==> src/rtl/vector_reduce_pkg.sv <==
// Shared definitions for the vector reduction unit: the op encodings, the
// FSM state codes and the per-op accumulator identity values.
package vector_reduce_pkg;

  typedef logic [2:0] op_t;
  typedef logic [1:0] state_t;

  localparam op_t OP_ADD  = 3'd0;
  localparam op_t OP_AND  = 3'd1;
  localparam op_t OP_OR   = 3'd2;
  localparam op_t OP_XOR  = 3'd3;
  localparam op_t OP_SMIN = 3'd4;
  localparam op_t OP_SMAX = 3'd5;
  localparam op_t OP_UMIN = 3'd6;
  localparam op_t OP_UMAX = 3'd7;

  localparam state_t ST_IDLE = 2'd0;
  localparam state_t ST_RUN  = 2'd1;
  localparam state_t ST_DONE = 2'd2;

  localparam logic [31:0] ID_ZERO = 32'h0000_0000;
  localparam logic [31:0] ID_ONES = 32'hFFFF_FFFF;
  localparam logic [31:0] ID_SMAX = 32'h8000_0000;
  localparam logic [31:0] ID_SMIN = 32'h7FFF_FFFF;

  // Unknown encodings behave as OR, whose identity is zero.
  function automatic logic [31:0] identity_f(input op_t op);
    logic [31:0] id;
    case (op)
      OP_AND, OP_UMIN: id = ID_ONES;
      OP_SMAX:         id = ID_SMAX;
      OP_SMIN:         id = ID_SMIN;
      default:         id = ID_ZERO;
    endcase
    return id;
  endfunction

endpackage

==> src/rtl/vector_reduce_combine.sv <==
// Combinational two-operand combine step shared by all reduction ops.
module vector_reduce_combine
  import vector_reduce_pkg::*;
#(
  parameter int W = 32
) (
  input  logic [2:0]   op,
  input  logic [W-1:0] a,
  input  logic [W-1:0] b,
  output logic [W-1:0] result
);

  // Select the combine function for the requested op.
  always_comb begin
    result = a | b;
    case (op)
      OP_ADD:  result = a + b;
      OP_AND:  result = a & b;
      OP_OR:   result = a | b;
      OP_XOR:  result = a ^ b;
      OP_SMIN: result = ($signed(a) < $signed(b)) ? a : b;
      OP_SMAX: result = ($signed(a) > $signed(b)) ? a : b;
      OP_UMIN: result = (a < b) ? a : b;
      OP_UMAX: result = (a > b) ? a : b;
      default: result = a | b;
    endcase
  end

endmodule

==> src/rtl/vector_reduce_unit.sv <==
// Sequential lane-by-lane masked reduction of a vector operand to one scalar,
// with a valid/ready request side and a valid/ready result side.
module vector_reduce_unit
  import vector_reduce_pkg::*;
#(
  parameter int LANES      = 16,
  parameter int LANE_WIDTH = 32
) (
  input  logic                        clk,
  input  logic                        rst_n,
  input  logic                        in_valid_i,
  output logic                        in_ready_o,
  input  logic [2:0]                  op_i,
  input  logic [LANES*LANE_WIDTH-1:0] vector_i,
  input  logic [LANES-1:0]            mask_i,
  output logic                        out_valid_o,
  input  logic                        out_ready_i,
  output logic [LANE_WIDTH-1:0]       result_o
);

  localparam int CNT_W = (LANES > 1) ? $clog2(LANES) : 1;
  localparam logic [CNT_W-1:0] LAST_LANE = CNT_W'(LANES - 1);

  state_t                state_q, state_d;
  logic [CNT_W-1:0]      cnt_q, cnt_d;
  op_t                   op_q, op_d;
  logic [LANE_WIDTH-1:0] vec_q [LANES];
  logic [LANE_WIDTH-1:0] vec_d [LANES];
  logic [LANES-1:0]      mask_q, mask_d;
  logic [LANE_WIDTH-1:0] acc_q, acc_d;
  logic [LANE_WIDTH-1:0] lane_q, lane_d;
  logic                  lane_en_q, lane_en_d;
  logic                  pend_q, pend_d;
  logic                  last_q, last_d;
  logic [LANE_WIDTH-1:0] comb_res_s;

  vector_reduce_combine #(.W(LANE_WIDTH)) u_combine (
    .op     (op_q),
    .a      (acc_q),
    .b      (lane_q),
    .result (comb_res_s)
  );

  // Next-state logic. Lane operands are fetched into lane_q one cycle ahead of
  // being combined, keeping the lane select mux out of the combine path; that
  // stage is what makes the result appear LANES+1 cycles after acceptance.
  always_comb begin
    state_d   = state_q;
    cnt_d     = cnt_q;
    op_d      = op_q;
    vec_d     = vec_q;
    mask_d    = mask_q;
    acc_d     = acc_q;
    lane_d    = lane_q;
    lane_en_d = lane_en_q;
    pend_d    = pend_q;
    last_d    = last_q;
    case (state_q)
      ST_IDLE: begin
        if (in_valid_i) begin
          state_d = ST_RUN;
          cnt_d   = '0;
          op_d    = op_i;
          mask_d  = mask_i;
          for (int i = 0; i < LANES; i++) begin
            vec_d[i] = vector_i[i*LANE_WIDTH +: LANE_WIDTH];
          end
          acc_d     = LANE_WIDTH'(identity_f(op_i));
          lane_en_d = 1'b0;
          pend_d    = 1'b0;
          last_d    = 1'b0;
        end else begin
          state_d = ST_IDLE;
        end
      end
      ST_RUN: begin
        if (pend_q && lane_en_q) begin
          acc_d = comb_res_s;
        end else begin
          acc_d = acc_q;
        end
        if (last_q) begin
          state_d = ST_DONE;
          pend_d  = 1'b0;
          last_d  = 1'b0;
        end else begin
          lane_d    = vec_q[cnt_q];
          lane_en_d = mask_q[cnt_q];
          pend_d    = 1'b1;
          last_d    = (cnt_q == LAST_LANE);
          cnt_d     = cnt_q + CNT_W'(1);
        end
      end
      ST_DONE: begin
        if (out_ready_i) begin
          state_d = ST_IDLE;
        end else begin
          state_d = ST_DONE;
        end
      end
      default: begin
        state_d = ST_IDLE;
      end
    endcase
  end

  // State registers; reset abandons any in-flight reduction.
  always_ff @(posedge clk or negedge rst_n) begin
    if (!rst_n) begin
      state_q   <= ST_IDLE;
      cnt_q     <= '0;
      op_q      <= OP_ADD;
      mask_q    <= '0;
      acc_q     <= '0;
      lane_q    <= '0;
      lane_en_q <= 1'b0;
      pend_q    <= 1'b0;
      last_q    <= 1'b0;
      for (int i = 0; i < LANES; i++) begin
        vec_q[i] <= '0;
      end
    end else begin
      state_q   <= state_d;
      cnt_q     <= cnt_d;
      op_q      <= op_d;
      mask_q    <= mask_d;
      acc_q     <= acc_d;
      lane_q    <= lane_d;
      lane_en_q <= lane_en_d;
      pend_q    <= pend_d;
      last_q    <= last_d;
      vec_q     <= vec_d;
    end
  end

  assign in_ready_o  = (state_q == ST_IDLE);
  assign out_valid_o = (state_q == ST_DONE);
  assign result_o    = acc_q;

endmodule

==> config.mk <==
export PLATFORM = ihp-sg13g2
export DESIGN_NAME = vector_reduce_unit
export DESIGN_NICKNAME = d
export VERILOG_FILES = /design/src/rtl/vector_reduce_pkg.sv /design/src/rtl/vector_reduce_combine.sv /design/src/rtl/vector_reduce_unit.sv
export SDC_FILE = /design/constraint.sdc
export NUM_CORES = 1
export LEC_CHECK = 0
export ABC_AREA = 1
export BUFFER_PORTS_ARGS = -buffer_cell sg13g2_buf_2
export CAP_MARGIN = 15
export CORE_MARGIN = 20
export CORE_UTILIZATION = 50
export DETAILED_ROUTE_END_ITERATION = 10
export PLACE_DENSITY = 0.74
export SETUP_SLACK_MARGIN = 0.5
export SLEW_MARGIN = 40
export SYNTH_ARGS = -nofsm -noshare
export SYNTH_HDL_FRONTEND = slang
export SYNTH_SLANG_ARGS = --single-unit
==> constraint.sdc <==
create_clock -name clk -period 4.3 [get_ports clk]
set_input_delay 1.29 -clock clk [delete_from_list [all_inputs] [get_ports clk]]
set_output_delay 1.29 -clock clk [all_outputs]
set_load 0.005 [all_outputs]
* After elaboration in Yosys (flattened, before gate mapping)
Cells that the tools add are included.
** Operators by class
- Muxes and demuxes :: 28
- Shift operators :: 0
- Reductions and logical operators :: 10
- Eq/ne operators :: 22
- Bitwise gates (word level) :: 5
- Div/mod/pow operators :: 0
- Add/sub/neg operators :: 2
- $mul :: 0
- Order comparisons :: 6
** Operator list (number)
- 2-to-1 mux 32 bit :: 8
- one-hot mux 32 bit (8 select lines) :: 1
- binary-select mux 32 bit (select 4 bit) :: 1
- one-hot mux 32 bit (3 select lines) :: 1
- greater-than comparator 32 bit :: 2
- less-than comparator 32 bit :: 2
- one-hot mux 32 bit (2 select lines) :: 1
- adder 32 bit :: 1
- AND 32 bit :: 1
- OR 32 bit :: 1
- XOR 32 bit :: 1
- equality test 3 bit, second input constant :: 7
- inequality test 3 bit, second input constant :: 4
- 2-to-1 mux 4 bit :: 2
- inequality test 2 bit, second input constant :: 4
- one-hot mux 4 bit (2 select lines) :: 1
- AND reduction 7 bit :: 1
- equality test 3 x 1 -> 1 bit, second input constant :: 2
- equality test 3 x 2 -> 1 bit, second input constant :: 2
- 2-to-1 mux 1 bit :: 6
- one-hot mux 1 bit (2 select lines) :: 3
- one-hot mux 2 bit (3 select lines) :: 1
- AND reduction 2 bit :: 3
- greater-or-equal comparator 5 bit, second input constant :: 1
- 15 further kinds :: 16
** Word-level totals
- ROM bits :: 0
- Output and inout port bits :: 34
- Latch bits :: 0
- Word-level logic and storage cells :: 98
- Bits in writable memories :: 0
- Memories kept :: 0
- Bits of input ports :: 535
- Register bits after elaboration :: 604

* Longest topological paths before layout
- Word-level depth :: 5
- Mapped depth :: 41
- Depth with buffers taken out :: 39

* Hierarchy
From an unflattened synthesis, not the netlist that was laid out.
** Second synthesis, totals
- Cell total of the unflattened synthesis :: 3592
- Area, all modules :: 59026.4 sq um
** Modules (own cells, without submodules)
- vector_reduce_unit :: cells an instance 2852, area an instance 52924.8 sq um, times used 1
- vector_reduce_combine :: cells an instance 740, area an instance 6101.6 sq um, times used 1

* Worst setup path after synthesis
OpenSTA, ideal clock, no wires.
- Path type :: register to register
- Start :: register acc_q[0] (netlist: result_o[0])
- End :: register acc_q[30] (netlist: result_o[30])
- Cell stages (with the launch flop) :: 34
- Buffers on the path :: 1
- Arrival :: 2.424 ns
- Period minus slack after synthesis :: 2.544 ns
- Path slack :: 1.756 ns
- Library setup time :: 0.120 ns
- Path through :: dfrbpq_1 buf_16 nand2_2 o21ai_1 nand2_2 nand3_1 nand3_1 nand2b_2 nand3_1 nand2_2 nand3_1 nand2_2 nand3_1 nand2_2 nand3_1 nand2_2 nand3_1 nand2_2 nand3_1 nand2_2 nand3_1 nand2_2 nand3_1 nand2_2 nand4_1 nand2_2 nand2_2 nand2_2 nand2_2 nand2_2 nand2_2 nand2_2 nand2_2 a21oi_2
** On the way
- Word-level cells in the longest chain between the ends :: 4
- Elaborated cells on any way between the ends :: 13
- Those cells by class :: add/sub: 1; order compare: 4; eq/ne: 4; mux: 3; reduce/logical: 1
** Ends and longest elaborated chain
- from (decl) :: line vector_reduce_unit.sv:30 : logic [LANE_WIDTH-1:0] acc_q, acc_d;
- from (signal assigned) :: line vector_reduce_unit.sv:114 : acc_q <= '0;
- from (signal assigned) :: line vector_reduce_unit.sv:127 : acc_q <= acc_d;
- adder 32 bit :: line vector_reduce_combine.sv:17 : OP_ADD: result = a + b;
- one-hot mux 32 bit (8 select lines) :: line vector_reduce_combine.sv:16 : case (op)
- 2-to-1 mux 32 bit :: line vector_reduce_unit.sv:77 : if (pend_q && lane_en_q) begin
- one-hot mux 32 bit (2 select lines) :: line vector_reduce_unit.sv:58 : case (state_q)
Several ways; a longest one is shown, not always the timed one. The select of a mux whose other input is x is not followed.
A chain may end at the register's enable or synchronous reset.

* Final worst setup path
- Start :: input in_valid_i
- End :: register vec_q[41] (netlist name)
** On the way
- Word-level cells in the longest chain between the ends :: 1
** Ends and longest elaborated chain
- from (decl) :: line vector_reduce_unit.sv:11 : input logic in_valid_i,
- AND reduction 2 bit (no source line)
- to (signal assigned) :: line vector_reduce_unit.sv:132 : vec_q <= vec_d;
- to (decl) :: line vector_reduce_unit.sv:27 : logic [LANE_WIDTH-1:0] vec_q [LANES];
No other way between the ends.

==> flow_summary_export.csv <==
group,metric,value,unit
status,status,"complete, but fails checks",
status,violations,"max-fanout violations",
clocking,clk_latency,0.35,ns
worst_setup_path,r2r_cells,39,
worst_setup_path,worstSetupPathType,"in2reg",
yosys,syn_area_per_cell,17.11,sq um
floorplanning,die_w,372.1,um
floorplanning,tap_cells,0,
floorplanning,dieArea,138500,sq um
worst_setup_path,cp_max_fo,8,
clocking,numCtsBuffers,93,
worst_setup_path,reg2reg_setup_slack,1.32,ns
global_routing,grt_max_degree,17,
power_and_ir_drop,peakVddDrop,7.490,mV
worst_setup_path,worst-path-buf-inv,8,
clocking,cts_setup_buffers,0,
global_routing,grtUsageTotal,0.1367,
finish,drive_gt1_frac,0.1806,
worst_setup_path,cp_cell_sequence,"buf_2 -> nand2_1 -> buf_2 -> buf_2 -> buf_1 -> buf_1 -> buf_1 -> buf_1 -> buf_1 -> mux2_1",
worst_setup_path,cp_data_required_time,4.52,ns
drt,wirelength,148.5,mm
yosys,synth_cell_type_count,31,
worst_setup_path,cp_slowest_cell,"buf_2",
yosys,syn_nets,3758,
yosys,synth_ff_type,"dfrbpq_1",
yosys,synthTopCellsByArea,"dfrbpq_1 54%, mux2_1 13%, nor2_1 6.5%, o21ai_1 5.6%, a21oi_1 3.9%",
worst_setup_path,critPathLaunchType,"input port",
yosys,synth_common_cells,"604 x dfrbpq_1, 496 x nor2_1, 399 x mux2_1",
place,routabilityCongestion,0.6334,
clocking,cts_resized,0,
drt,wl_per_cell,36.84,um
drt,drtIter0Drc,1660,
power_and_ir_drop,p_leak,3.210,uW
clocking,tritoncts,"done",
timing,drv_fanout,1,
finish,final_net_count,4564,
worst_setup_path,worst_r2r_endpoint,"result_o[31]",
floorplanning,die_y,372.1,um
worst_setup_path,reg2reg_from,"result_o[0]",
drt,firstDrtPassIters,7,
worst_hold_path,worstHoldPathCells,2,
worst_setup_path,critPathMaxStageDelay,0.24,ns
drt,drc,0,
run,cap_viol_max_count,0,
worst_setup_path,end_kind,"flop",
place,dp_hpwl,123.0,mm
worst_setup_path,crit_path_frequent_cell,"buf_1",
global_routing,grt_pass1_wl,211.0,mm
timing,drv_slew,0,
yosys,ys_ff_latch,604,
drt,metal4_length,6.063,mm
clocking,htreeDepth,4,
finish,nFillCells,5506,
power_and_ir_drop,powerDensity,391.1,nW/um^2
yosys,synth_most_common_cell,"dfrbpq_1",
drt,final_antenna_net_count,0,
drt,metal2_length,71.73,mm
clocking,path_clk_slew,0.02,ns
yosys,synth_top_cell_by_area,"dfrbpq_1",
timing,hold_violations,0,
floorplanning,initial_core_util,0.5055,
worst_hold_path,hp-class,"reg2reg",
finish,syn2layout_area_growth,18.66,%
worst_setup_path,crit_arrival,3.21,ns
yosys,synth_top_area_frac,0.5366,
clocking,cts.path.max_buffers,3,
timing,final.min_clock_period,2.987,ns
clocking,cts_hold_buf,0,
global_routing,grt_pass1_vias,26343,
drt,metal3_length,70.53,mm
yosys,synth_seq_area_share,0.5366,
place,place_area,61020,sq um
floorplanning,rows,87,
power_and_ir_drop,p_total,25590,uW
timing,setup_viol,0,
clocking,clock-sinks,604,
yosys,yosysWarnings,1,
global_routing,antenna_found_initial,0,
place,port_buffers,568,
worst_hold_path,whs_endpoint,"vec_q[202]",
clocking,root_buffer,"buf_16",
finish,antenna_cells,0,
timing,skew,0.01321,ns
timing,rsz0062_at_grt,"false",
yosys,syn_area,55140,sq um
floorplanning,core,109100,sq um
worst_hold_path,hp-start,"vec_q[202]",
global_routing,overflow,0,
timing,fin_setup_tns,0,ns
timing,tightest_slew,0.5494,ns
drt,num_vias,25877,
timing,max_freq,334.8,MHz
timing,relSlewSlack,0.7809,
timing,min_period_over_period,0.6947,
worst_setup_path,critPathTopFamily,"buffers and inverters",
floorplanning,ios,569,
drt,via_per_inst,6.418,
finish,stdcell_area,65430,sq um
yosys,synthCells,3223,
[routing by layer]
metal   global-route usage  part of all wire  up-vias
Metal1                   -                 -    12971
Metal3              0.2349              0.47      893
Metal2              0.3164              0.48    11994
Metal5           0.0003696            0.0015        -
Metal4            0.002687             0.041       19
[worst min-delay path, stage by stage (launching register included)]
cell	delay, ns
dfrbpq_1	0.16
inv_1	0.04
a21oi_1	0.06
[flip-flops by register name, indices dropped and copies added (netlist names)]
register and flops:
vec_q 512, lane_q 32, result_o 32, mask_q 16
cnt_q 4, op_q 3, state_q 2, lane_en_q 1
last_q 1, pend_q 1
[cells by family (layout without fill, tap and decap cells)]
family          Yosys count  in the layout  share of synthesized area
flops                   604            604                     0.5366
simple gates           1028           1028                     0.1510
xor+xnor                 16             16                   0.004212
mux                     399            399                     0.1313
buf+inv                 515           1324                    0.06433
compound gates          661            661                     0.1125
[power by group]
part	switching [uW]	internal, uW
registers	1140	11400
clock network	1670	3280
logic	4830	3250
total	7640	17900
[through the flow]
step	util	cells	hold slack, ns	setup slack (ns)
finish	0.5999	4032	0.2919	1.313
global route	0.5999	4032	0.3006	1.021
CTS	0.5999	4032	0.2913	1.347
detailed placement	0.5594	3934	0.2841	1.007
global placement	0.5594	3934	0.2795	1.058
floorplan	-	3223	0.2659	1.756
[layout by cell type, fill, tap and decap left out]
cell type and n:
a221oi_1 8, inv_2 5, nor2b_2 1, inv_1 281
a21oi_2 2, nand2b_1 21, and3_1 2, a22oi_1 69
buf_16 97, and2_1 15, nand2_2 42, buf_1 367
buf_2 573, inv_4 1, nor2_1 496, nand3b_1 7
o21ai_1 340, nor2_2 6, nand3_1 72, nor4_1 76
nor2b_1 7, xor2_1 8, nor3_1 41, mux2_1 399
nand2b_2 1, a21o_1 8, a21oi_1 234, xnor2_1 8
dfrbpq_1 604, nand2_1 221, nand4_1 20
[cell type report]
cell class              count  area [sq um]  share of cell area
repair buffers            940          7862              0.1202
clock inverters             1         10.89           0.0001664
inverters                 286          1566             0.02393
flip-flops and latches    604         29590              0.4522
clock buffers              97          4400             0.06724
multi-input cells        2104         22010              0.3363
[how the worst max path moves through the flow]
stage / to / start / slack (ns) / cells after the start
floorplan: result_o[30] / result_o[0] / 1.76 / 33
global placement: vec_q[71] / in_valid_i / 1.06 / 10
detailed placement: vec_q[73] / in_valid_i / 1.01 / 10
CTS: result_o[5] / result_o[3] / 1.35 / 22
global route: result_o[5] / lane_q[30] / 1.02 / 21
finish: vec_q[41] / in_valid_i / 1.31 / 10
(Power assumes the default switching activity.)
